$ cat src/rtl/alu_pkg.sv
// Types and constants shared by the operand entry, ALU and display blocks.
package alu_pkg;

    localparam int ALU_DATA_W = 8;
    localparam int OP_W       = 4;

    typedef enum logic [1:0] {
        ENTER_A  = 2'd0,
        ENTER_B  = 2'd1,
        ENTER_OP = 2'd2,
        PRESENT  = 2'd3
    } entry_state_t;

endpackage

$ cat src/rtl/button_debounce.sv
// Raw push button to single-cycle press pulse: 2-flop synchronizer, stability counter, rising-edge detect.
module button_debounce #(
    parameter int DEBOUNCE_CYCLES = 1_000_000
) (
    input  logic clk,
    input  logic rst,
    input  logic btn,
    output logic press
);

    localparam int CNT_W = $clog2(DEBOUNCE_CYCLES + 1);

    logic             sync1;
    logic             sync2;
    logic             level;
    logic             level_d;
    logic             armed;
    logic [1:0]       fill;
    logic [CNT_W-1:0] cnt;

    always_ff @(posedge clk) begin
        if (rst) begin
            sync1 <= 1'b0;
            sync2 <= 1'b0;
        end else begin
            sync1 <= btn;
            sync2 <= sync1;
        end
    end

    // The level flips only after the input has disagreed with it for DEBOUNCE_CYCLES straight cycles.
    always_ff @(posedge clk) begin
        if (rst) begin
            cnt   <= '0;
            level <= 1'b0;
        end else if (sync2 == level) begin
            cnt <= '0;
        end else if (cnt == CNT_W'(DEBOUNCE_CYCLES - 1)) begin
            cnt   <= '0;
            level <= sync2;
        end else begin
            cnt <= cnt + CNT_W'(1);
        end
    end

    // A button still held through reset must be seen released before it may generate a press;
    // fill waits out the synchronizer so its reset zeros are not mistaken for a release.
    always_ff @(posedge clk) begin
        if (rst) begin
            fill    <= 2'b00;
            armed   <= 1'b0;
            level_d <= 1'b0;
            press   <= 1'b0;
        end else begin
            fill    <= {fill[0], 1'b1};
            armed   <= armed | (fill[1] & ~sync2);
            level_d <= level;
            press   <= level & ~level_d & armed;
        end
    end

endmodule

$ cat src/rtl/operand_entry.sv
// Button-driven entry of operand A, operand B and opcode, presented to the ALU with a valid/ack handshake.
module operand_entry
    import alu_pkg::*;
#(
    parameter int DEBOUNCE_CYCLES = 1_000_000,
    parameter int DATA_W          = ALU_DATA_W
) (
    input  logic              clk,
    input  logic              rst,
    input  logic [DATA_W-1:0] sw,
    input  logic              btn_next,
    input  logic              btn_clr,
    input  logic              op_ack,
    output logic [DATA_W-1:0] a,
    output logic [DATA_W-1:0] b,
    output logic [OP_W-1:0]   op,
    output logic              op_valid,
    output logic [1:0]        stage
);

    entry_state_t state;
    entry_state_t state_next;
    logic         next_press;
    logic         clr_press;

    button_debounce #(.DEBOUNCE_CYCLES(DEBOUNCE_CYCLES)) u_next (
        .clk   (clk),
        .rst   (rst),
        .btn   (btn_next),
        .press (next_press)
    );

    button_debounce #(.DEBOUNCE_CYCLES(DEBOUNCE_CYCLES)) u_clr (
        .clk   (clk),
        .rst   (rst),
        .btn   (btn_clr),
        .press (clr_press)
    );

    always_ff @(posedge clk) begin
        if (rst) begin
            state <= ENTER_A;
        end else begin
            state <= state_next;
        end
    end

    // Clear overrides both the next button and the ALU acknowledge.
    always_comb begin
        state_next = state;
        if (clr_press) begin
            state_next = ENTER_A;
        end else begin
            case (state)
                ENTER_A:  if (next_press) state_next = ENTER_B;
                ENTER_B:  if (next_press) state_next = ENTER_OP;
                ENTER_OP: if (next_press) state_next = PRESENT;
                PRESENT:  if (op_ack)     state_next = ENTER_A;
                default:  state_next = ENTER_A;
            endcase
        end
    end

    always_ff @(posedge clk) begin
        if (rst || clr_press) begin
            a  <= '0;
            b  <= '0;
            op <= '0;
        end else if (next_press) begin
            case (state)
                ENTER_A:  a  <= sw;
                ENTER_B:  b  <= sw;
                ENTER_OP: op <= sw[OP_W-1:0];
                default:  ;
            endcase
        end
    end

    always_comb begin
        op_valid = (state == PRESENT);
        stage    = state;
    end

endmodule
$ cat config.mk
export PLATFORM = ihp-sg13g2
export DESIGN_NAME = operand_entry
export DESIGN_NICKNAME = d
export VERILOG_FILES = /design/src/rtl/alu_pkg.sv /design/src/rtl/button_debounce.sv /design/src/rtl/operand_entry.sv
export SDC_FILE = /design/constraint.sdc
export NUM_CORES = 1
export LEC_CHECK = 0
export BUFFER_PORTS_ARGS = -buffer_cell sg13g2_buf_2
export CORE_MARGIN = 17
export CORE_UTILIZATION = 60
export DETAILED_ROUTE_END_ITERATION = 7
export HOLD_SLACK_MARGIN = 0.06
export PLACE_DENSITY = 0.84
export SLEW_MARGIN = 10
export SYNTH_ARGS = -nofsm -noshare
export SYNTH_HDL_FRONTEND = slang
export SYNTH_SLANG_ARGS = --single-unit
$ cat constraint.sdc
create_clock -name clk -period 2.45 [get_ports clk]
set_clock_uncertainty 0.2 [all_clocks]
set_input_delay 0.3675 -clock clk [delete_from_list [all_inputs] [get_ports clk]]
set_output_delay 0.3675 -clock clk [all_outputs]
set_load 0.005 [all_outputs]
# ---- Word-level counts from Yosys, hierarchy flattened
# Index checks and enable logic that the tools add are counted.
dict set report totals {
  input_bits 13
  elab_cells 67
  ff_bits 78
  out_inout_bits 23
}
dict set report classes {
  mux 7
  n_bitwise 14
  n_addsub 2
  eq_ne 11
  n_reduce_logical 11
}
# op n
set ops {}
lappend ops {{20-bit by 1-bit adder with 20-bit output, second input constant} 2}
lappend ops {{20-bit == test, second input constant} 2}
lappend ops {{2-bit AND reduction} 5}
lappend ops {{2-bit two-way mux} 4}
lappend ops {{2-bit case mux with 4 select lines} 1}
lappend ops {{1-bit bitwise AND} 6}
lappend ops {{2-bit by 1-bit inequality test with 1-bit output, second input constant} 3}
lappend ops {{1-bit inverter} 6}
lappend ops {{3-bit OR reduction} 2}
lappend ops {{2-bit == test, second input constant} 2}
lappend ops {{4-bit AND reduction} 1}
lappend ops {{1-bit == test} 2}
lappend ops {{2-bit by 1-bit == test with 1-bit output, second input constant} 1}
lappend ops {{2-bit zero test} 1}
lappend ops {{1-bit two-way mux} 2}
lappend ops {{2-bit inequality test, second input constant} 1}
lappend ops {{1-bit bitwise OR} 2}
lappend ops {{2-bit OR reduction} 1}
lappend ops {{1-bit logical OR} 1}

# ---- Logic depth before layout (Yosys ltp)
# Gate-level depths: netlist (run 1).
dict set report logic_depth {
  word_depth 3
  mapped_depth 8
  ltp_nobuf 5
}

# ---- Hierarchy
# Synthesis (run 1) repeated with hierarchy kept, for this count alone.
dict set report hier_totals {
  hier_cells 375
  area_unflattened_um2 6918.3
}
# module cells_each instances area_each_um2 seq_area_each_um2
set modules_own_cells {}
lappend modules_own_cells {button_debounce 138 2 2509.3 1371.7}
lappend modules_own_cells {operand_entry 99 1 1899.7 1077.8}

# ---- Worst setup path after synthesis (run 1)
# Ideal clock, no wire load.
dict set report synth_timing {
  path_type {register to register}
  from {register u_next.cnt[1]}
  to {register u_next.cnt[13]}
  synth_period_minus_slack_ps 1317
  stages_incl_launch_ff 6
  path_buffers 0
  path_slack_ps 1133
  setup_ps 120
  arrival_time_ps 997
  required_time_ps 2130
  path_cell_list {dfrbpq_1 nand4_1 nor3_2 nand4_1 xor2_1 nor2_2}
}
dict set report synth_via {
  elab_chain_cells 2
  elab_cells_between_ends 3
  classes_between {add/sub: 1; eq/ne: 1; reduce/logical: 1}
}
# item line_no
set synth_rtl {}
lappend synth_rtl {{from (decl)} button_debounce.sv:19} ;# logic [CNT_W-1:0] cnt;
lappend synth_rtl {{from (signal assigned)} button_debounce.sv:42} ;# cnt <= cnt + CNT_W'(1);
lappend synth_rtl {{parallel branches: the longest is 2 deep, another holds 20-bit by 1-bit adder with 20-bit output} n/a}
# Parallel ways; which one is timed is not known.
# A chain may end at the register's enable or synchronous reset.

# ---- Worst setup path in the final report (run 1)
dict set report layout_timing {
  from {register u_clr.cnt[0]}
  to {register u_clr.cnt[3]}
}
dict set report layout_via {
  elab_chain_cells 2
  elab_cells_between_ends 3
  classes_between {add/sub: 1; eq/ne: 1; reduce/logical: 1}
}
# item line_no
set layout_rtl {}
lappend layout_rtl {{from (decl)} button_debounce.sv:19}
lappend layout_rtl {{from (signal assigned)} button_debounce.sv:42}
lappend layout_rtl {{parallel branches: the longest is 2 deep, another holds 20-bit by 1-bit adder with 20-bit output} n/a}
# Parallel ways; which one is timed is not known.

==> results of run 1 <==
## flip-flops by register name, summed over array words and instances, names as in the netlist
name / cells
op: 4
u_clr.cnt: 20
u_next.sync2: 1
u_next.armed: 1
u_clr.level: 1
u_clr.level_d: 1
b: 8
u_next.cnt: 20
u_clr.sync2: 1
a: 8
u_next.sync1: 1
u_next.press: 1
u_next.level: 1
u_clr.fill: 2
u_clr.armed: 1
u_clr.press: 1
stage: 2
u_clr.sync1: 1
u_next.level_d: 1
## path summary, 6_finish.rpt
check / endpoint / slack (ns) / depth (start not counted)
max: u_clr.cnt[3]$_SDFF_PP0_ / 0.73 / 6
max reg2reg: u_clr.cnt[3]$_SDFF_PP0_ / 0.73 / 6
min reg2reg: u_clr.sync2$_SDFF_PP0_ / 0.06 / 1
min: u_clr.sync2$_SDFF_PP0_ / 0.06 / 1
## repair_timing
| item | 4_1_cts | 5_1_grt |
|---|---|---|
| hold buffers | 14 | 0 |
| hold endpoints to repair | 23 | 0 |
| setup buffers | 0 | 0 |
| setup endpoints to repair | 0 | 0 |
## critical path: stages (launching register included)
cell	delay (ns)
dfrbpq_1	0.23
nand4_1	0.35
nor3_2	0.20
and4_1	0.21
or3_1	0.14
buf_1	0.18
nor2_1	0.08
## cell usage in the layout (no fill, tap or decap), types with 2 or more instances in the layout
cell type / n
nor3_2: 2
nor4_1: 9
buf_2: 35
buf_1: 12
a21oi_1: 21
and4_1: 3
xnor2_1: 17
nand4_1: 11
and3_1: 2
nand2_1: 47
nor2b_1: 12
inv_1: 16
nor2_2: 5
buf_8: 16
mux2_1: 6
nand2b_1: 4
nor2_1: 41
tiehi: 76
dlygate4sd3_1: 14
and2_1: 8
dfrbpq_1: 76
nand3_1: 14
nor3_1: 2
or2_1: 2
xor2_1: 23
## power breakdown
group	internal, mW	total (mW)	switching [mW]
combinational	0.0211	0.0526	0.0314
sequential	1.69	1.69	0.00235
clock	0.496	0.810	0.313
total	2.20	2.55	0.347
## logic make-up after synthesis
kind of cell / Yosys count / synth area share (%)
mux: 6 / 1.75
buf+inv: 24 / 2.89
flops: 76 / 59.9
xor+xnor: 40 / 9.33
simple gates: 165 / 23.0
compound gates: 21 / 3.06
other cells: 1 / 0.117
## metal layers
layer	track usage [%]	wire length (um)	vias up
Metal1	-	-	1365
Metal2	20.1	5280	1061
Metal3	11.1	3930	37
Metal4	0.179	240	0
Metal5	0	0	-
## layout make-up
class | count | share of cell area [%]
clock inverter | 4 | 0.283
timing repair buffer | 61 | 8.23
inverter | 12 | 0.849
clock buffer | 17 | 5.09
multi-input combinational | 232 | 30.0
tie | 76 | 7.17
sequential | 76 | 48.4
==> flow_summary.toml, run 1 <==
[setup_path]
cp-end-kind = "flip-flop"
reg2reg_from = "u_clr.cnt[0]$_SDFF_PP0_"
cp_data_arrival_time_ns = 1.73
cp_max_fo = 8
critPathLaunchType = "flip-flop"
worst-setup-path-type = "reg2reg"
crit_path_start = "u_clr.cnt[0]$_SDFF_PP0_"
required_ns = 2.46

[drt]
postRouteAntennaNets = 0
vias = 2463
via_per_inst = 5.15
drtIter0Drc = 147
detail_route.wirelength_mm = 9.46
drt-pass1-iter-count = 4
avgRoutedWirePerCell_um = 19.8
drc = 0

[finish]
regArea_sq_um = 3720
multi_input_area_sq_um = 2310
utilization_pct = 77.3
area_growth_pct = 23.7
drive_gt1_share_pct = 12.6
antennaDiodeCount = 0
final_design_area_no_fill_sq_um = 7700
final_nets = 489
fin_cells = 478
fillers = 415

[place]
portBuffers = 35
place.gp.congestion = 0.445
post-place-cells = 443
placed_cell_area_sq_um = 7050
place_ws_ns = 0.756
place_hpwl_mm = 6.85

[global_routing]
grt_max_degree = 17
grt.total_usage_pct = 7.59
antenna_found_initial = 0
gr-total-overflow = 0
grt_pass1_vias = 2591
grt_pass1_wl_mm = 15.3

[synth]
syn-cell-area_sq_um = 6220
synth_largest_area_cell = "dfrbpq_1"
syn_inst = 333
synth_seq_area_share_pct = 59.9
ys_ff_latch = 76
yosysMostFrequentCell = "dfrbpq_1"
ys_types = 28
avgSynthCellArea_sq_um = 18.7
synth.top_cells.by_area = "dfrbpq_1 60%, nand2_1 5.5%, xor2_1 5.4%"
synth_top_area_share_pct = 59.9
yosysWarnings = 1
synth_common_cells = "76 x dfrbpq_1, 47 x nand2_1, 41 x nor2_1"
synth_flop_cell = "dfrbpq_1"

[clocking]
clock_latency_ns = 0.33
clock-root-buffer = "buf_4"
htree_levels = 4
cts_num_sinks = 76
cts_tree = "done"
cts_buffers = 17
clkTransAtPathRegs_ns = 0.03
cts-resized-gates = 0
clock_path_buffers = 2

[pwr]
p_leak_nw = 183
peakVddDrop_mv = 3.71
p_total_mw = 2.55
p_per_area_nw_per_um2 = 331

[sta]
setup_tns_ns = 0
min_period_over_period_pct = 70.1
setup_viol = 0
worst_slack_ns = 0.732
rsz0062_at_grt = "no"
finalHoldViolCount = 0
report.final.slew_viol_count = 0
timing.final.crit_period_ns = 1.72
drv_fanout = 1
relSlewSlack_pct = 85.2
worst_pin_slew_ns = 0.371
fin_hold_ws_ns = 0.0647
fmax_mhz = 582

[run_status]
failed_checks = "max-fanout violations"
status = "finished, violations left"

[floorplan]
taps = 0
fp.coreArea_sq_um = 9950
row_count = 26
initial_core_util_pct = 62.5
die-area_sq_um = 18400
pin_count = 36
die_x_um = 136
die_y_um = 136

[job]
drv_cap = 0

[min_path]
hp-class = "reg2reg"
min-delay-start = "u_clr.sync1$_SDFF_PP0_"
No activity file was read; power rests on OpenSTA's default activity.
==> run 2: changes to the inputs <==
- CORE_UTILIZATION: 60 -> 52
- PLACE_DENSITY: 0.84 -> 0.77
- clock period: 2.45 -> 1.42 ns (I/O delays scaled with it)
==> flow_summary.toml, run 2 (synthesis gave the netlist of run 1 again) <==
[drt]
wl_metal2_mm = 5.33
wl_metal3_mm = 3.78
wl_metal4_um = 156
detail_route.wirelength_mm = 9.27
drt-pass1-iter-count = 4
via_per_inst = 4.95
avgRoutedWirePerCell_um = 18.7
drc = 0
postRouteAntennaNets = 0
drtIter0Drc = 135
vias = 2451

[floorplan]
die-area_sq_um = 20600
fp.coreArea_sq_um = 11500
row_count = 28
initial_core_util_pct = 53.9
pin_count = 36
taps = 0
die_x_um = 143
die_y_um = 143

[setup_path]
critPathTopFamily = "simple AND/OR/NAND/NOR gates"
crit_slowest_cell = "dfrbpq_1"
cp-end-kind = "flip-flop"
slowest_delay_ns = 0.20
path_common_cell = "nand4_1"
worst-setup-path-type = "reg2reg"
required_ns = 1.43
cp_max_fo = 8
path_buf_inv = 1
cp_data_arrival_time_ns = 1.32
worstPathCellList = "nand4_1, nor3_2, buf_8, nand4_1, xor2_1, nor2_2"
critPathLaunchType = "flip-flop"

[clocking]
htree_levels = 4
cts_tree = "done"
clock_latency_ns = 0.33
cts_num_sinks = 76
cts_buffers = 17
clock_path_buffers = 2
clkTransAtPathRegs_ns = 0.03
clock-root-buffer = "buf_4"

[finish]
reg.largest.list = "u_clr.cnt (20), u_next.cnt (20)"
mostFrequentLayoutCells = "76 x dfrbpq_1, 76 x tiehi, 47 x nand2_1, 41 x nor2_1, 38 x buf_2"
fillers = 545
final_nets = 506
utilization_pct = 68.4
regArea_sq_um = 3720
multi_input_area_sq_um = 2320
area_growth_pct = 26.9
antennaDiodeCount = 0
drive_gt1_share_pct = 13.5

[job]
drv_cap = 0

[sta]
drv_fanout = 1
min_period_over_period_pct = 92.6
setup_viol = 0
fin_hold_ws_ns = 0.0590
timing.final.crit_period_ns = 1.31
worst_pin_slew_ns = 0.326
fmax_mhz = 761
relSlewSlack_pct = 87.0
finalHoldViolCount = 0
report.final.slew_viol_count = 0
setup_tns_ns = 0

[min_path]
hp-class = "reg2reg"

[global_routing]
grt_pass1_vias = 2557
grt_pass1_wl_mm = 15.2
grt.total_usage_pct = 6.54
gr-total-overflow = 0
antenna_found_initial = 0
grt_max_degree = 17

[place]
portBuffers = 35
place_hpwl_mm = 6.83
place.gp.congestion = 0.448

[pwr]
peakVddDrop_mv = 7.94
p_per_area_nw_per_um2 = 558
p_leak_nw = 268

[run_status]
failed_checks = "max-fanout violations"
status = "finished, violations left"
[run 2: changes by cell type in the layout (fill, tap and decap cells not counted), sizes merged]
cell,change
buf,+15
dlygate4sd3,+2
[run 2: final timing paths]
path,from,end,slack [ns],cells after the start
max,u_next.cnt[3]$_SDFF_PP0_,u_next.cnt[13]$_SDFF_PP0_,0.11,6
min,u_next.sync1$_SDFF_PP0_,u_next.sync2$_SDFF_PP0_,0.06,1
max reg2reg,u_next.cnt[3]$_SDFF_PP0_,u_next.cnt[13]$_SDFF_PP0_,0.11,6
min reg2reg,u_next.sync1$_SDFF_PP0_,u_next.sync2$_SDFF_PP0_,0.06,1
[run 2: per-layer routing]
metal / vias to the layer above / part of all wire, % / track usage, %
Metal1: 1409 / - / -
Metal2: 1015 / 57 / 17.6
Metal3: 27 / 41 / 9.52
Metal4: 0 / 1.7 / 0
Metal5: - / 0 / 0
[run 2: power breakdown]
part | total (mW) | switching, mW | internal, mW
combinational | 0.0947 | 0.0539 | 0.0408
sequential | 2.91 | 0.00358 | 2.91
clock | 1.39 | 0.537 | 0.856
[run 2: layout make-up]
| class | instances | share of cell area (%) |
|---|---|---|
| Clock inverter | 4 | 0.276 |
| Timing Repair Buffer | 78 | 10.4 |
| Tie cell | 76 | 6.99 |
| Clock buffer | 17 | 4.97 |
| Sequential cell | 76 | 47.2 |
| Multi-Input combinational cell | 232 | 29.4 |
| Inverter | 12 | 0.828 |
[run 2: timing repair]
action,in CTS,in global routing
hold endpoints to repair,37,0
hold buffers,16,0
setup endpoints to repair,0,32
setup buffers,0,4
resized for setup,0,5
[run 2: worst register-to-register path, stage by stage, from the launching register on]
cell and delay (ns):
dfrbpq_1 0.20, nand4_1 0.18, nor3_2 0.17, buf_8 0.12, nand4_1 0.13, xor2_1 0.13, nor2_2 0.05
[run 2: through the flow]
| stage | area [sq um] | total power [mW] | setup slack (ns) | instances |
|---|---|---|---|---|
| after detailed placement | 7170 | 3.01 | 0.0481 | 454 |
| after CTS | 7840 | 4.43 | 0.0240 | 491 |
| after floorplan | 6760 | 2.98 | 0.103 | 408 |
| after global routing | 7890 | 4.53 | -0.00177 | 495 |
| after global placement | 7170 | 3.01 | 0.0942 | 454 |
| final | 7890 | 4.40 | 0.105 | 495 |
==> run 3: changes to the inputs <==
- CORE_ASPECT_RATIO: default -> 1.4
- CORE_MARGIN: 17 -> 30
==> flow_summary.toml, run 3 (synthesis gave the netlist of run 1 again) <==
[drt]
via_per_inst = 5.05
postRouteAntennaNets = 0
drt-pass1-iter-count = 4
avgRoutedWirePerCell_um = 19.9
drc = 0
detail_route.wirelength_mm = 9.91
vias = 2512
drtIter0Drc = 109

[setup_path]
crit_slowest_cell = "dfrbpq_1"
cp-end-kind = "flip-flop"
path_common_cell = "nand4_1"
slowest_delay_ns = 0.25
cp_max_fo = 6
cp_data_arrival_time_ns = 1.36
critPathLaunchType = "flip-flop"
required_ns = 1.43
worst-setup-path-type = "reg2reg"
worstPathCellList = "nand4_1, nor3_2, nand4_1, xnor2_1, nor2_1"

[clocking]
cts_num_sinks = 76
clock-root-buffer = "buf_4"
clock_latency_ns = 0.33
cts_buffers = 17
clkTransAtPathRegs_ns = 0.03
htree_levels = 4
clock_path_buffers = 2
cts_tree = "done"

[floorplan]
die-area_sq_um = 28900
fp.coreArea_sq_um = 11800
taps = 0
die_x_um = 152
initial_core_util_pct = 52.5
row_count = 34
pin_count = 36
die_y_um = 189

[pwr]
peakVddDrop_mv = 7.34
p_leak_nw = 290
p_per_area_nw_per_um2 = 559

[sta]
fin_hold_ws_ns = 0.0608
setup_viol = 0
relSlewSlack_pct = 86.6
worst_slack_ns = 0.0791
fmax_mhz = 746
timing.final.crit_period_ns = 1.34
drv_fanout = 1
worst_pin_slew_ns = 0.336
min_period_over_period_pct = 94.4
report.final.slew_viol_count = 0
finalHoldViolCount = 0
rsz0062_at_grt = "yes"

[run_status]
failed_checks = "max-fanout violations"
status = "finished, violations left"

[finish]
antennaDiodeCount = 0
drive_gt1_share_pct = 15.1
final_nets = 508
layout_commonest_cell = "tiehi"
mostFrequentLayoutCells = "76 x tiehi, 75 x dfrbpq_1, 47 x nand2_1, 45 x buf_2, 41 x nor2_1"
area_growth_pct = 27.0
reg.largest.list = "u_clr.cnt (20), u_next.cnt (20)"

[global_routing]
grt_pass1_wl_mm = 16.0
grt_pass1_vias = 2581
antenna_found_initial = 0
grt_max_degree = 17
grt.total_usage_pct = 4.88
gr-total-overflow = 0

[place]
place_hpwl_mm = 7.53
place_ws_ns = 0.0244
place.gp.congestion = 0.539
portBuffers = 35

[min_path]
hp-class = "reg2reg"

[job]
drv_cap = 0
==> run 3: through the flow <==
step           power, mW  utilization, %  cell area [sq um]  TNS (ns)  instances
3_5_place_dp        3.01            60.3               7140         0        454
4_1_cts             4.43            65.9               7800         0        490
3_3_place_gp        3.01            60.3               7140         0        454
6_report            4.41            66.7               7900         0        497
5_1_grt             4.52            66.7               7900   -0.0395        497
2_1_floorplan       2.98               -               6760         0        408
==> run 3: cell type report <==
| cell class | instances | area, sq um |
|---|---|---|
| fillers | 570 | 3950 |
| flip-flops and latches | 76 | 3720 |
| multi-input cells | 232 | 2320 |
| repair buffers | 80 | 822 |
| tie cells | 76 | 552 |
| clock buffers | 17 | 392 |
| inverters | 12 | 65.3 |
| clock inverters | 4 | 21.8 |
==> run 3: per-layer routing <==
metal / wire [um] / GRT usage [%]
Metal5: 0 / 0
Metal3: 3830 / 6.72
Metal2: 5960 / 13.6
Metal4: 118 / 0
==> run 3: timing repair <==
item	4_1_cts	5_1_grt
gates resized for setup	0	10
setup buffers	0	7
endpoints found under the hold margin	42	0
hold buffers	15	0
setup endpoints to repair	0	24
==> run 3: path summary, 6_finish.rpt <==
kind | start | end | slack [ns] | cells past startpoint
setup / recovery | u_clr.cnt[8]$_SDFF_PP0_ | u_clr.cnt[19]$_SDFF_PP0_ | 0.08 | 5
setup reg to reg | u_clr.cnt[8]$_SDFF_PP0_ | u_clr.cnt[19]$_SDFF_PP0_ | 0.08 | 5
hold reg to reg | u_next.level_d$_SDFF_PP0_ | u_next.press$_SDFF_PP0_ | 0.06 | 1
hold / removal | u_next.level_d$_SDFF_PP0_ | u_next.press$_SDFF_PP0_ | 0.06 | 1
==> run 3: critical path: cells and delay by family (launching register included) <==
| family | cells | cell delay (ns) |
|---|---|---|
| xor+xnor | 1 | 0.12 |
| flops | 1 | 0.25 |
| simple gates | 4 | 0.65 |
==> run 3: where the power goes <==
group	internal [mW]	switching (mW)
clock network	0.856	0.544
logic	0.0425	0.0560
registers	2.91	0.00362
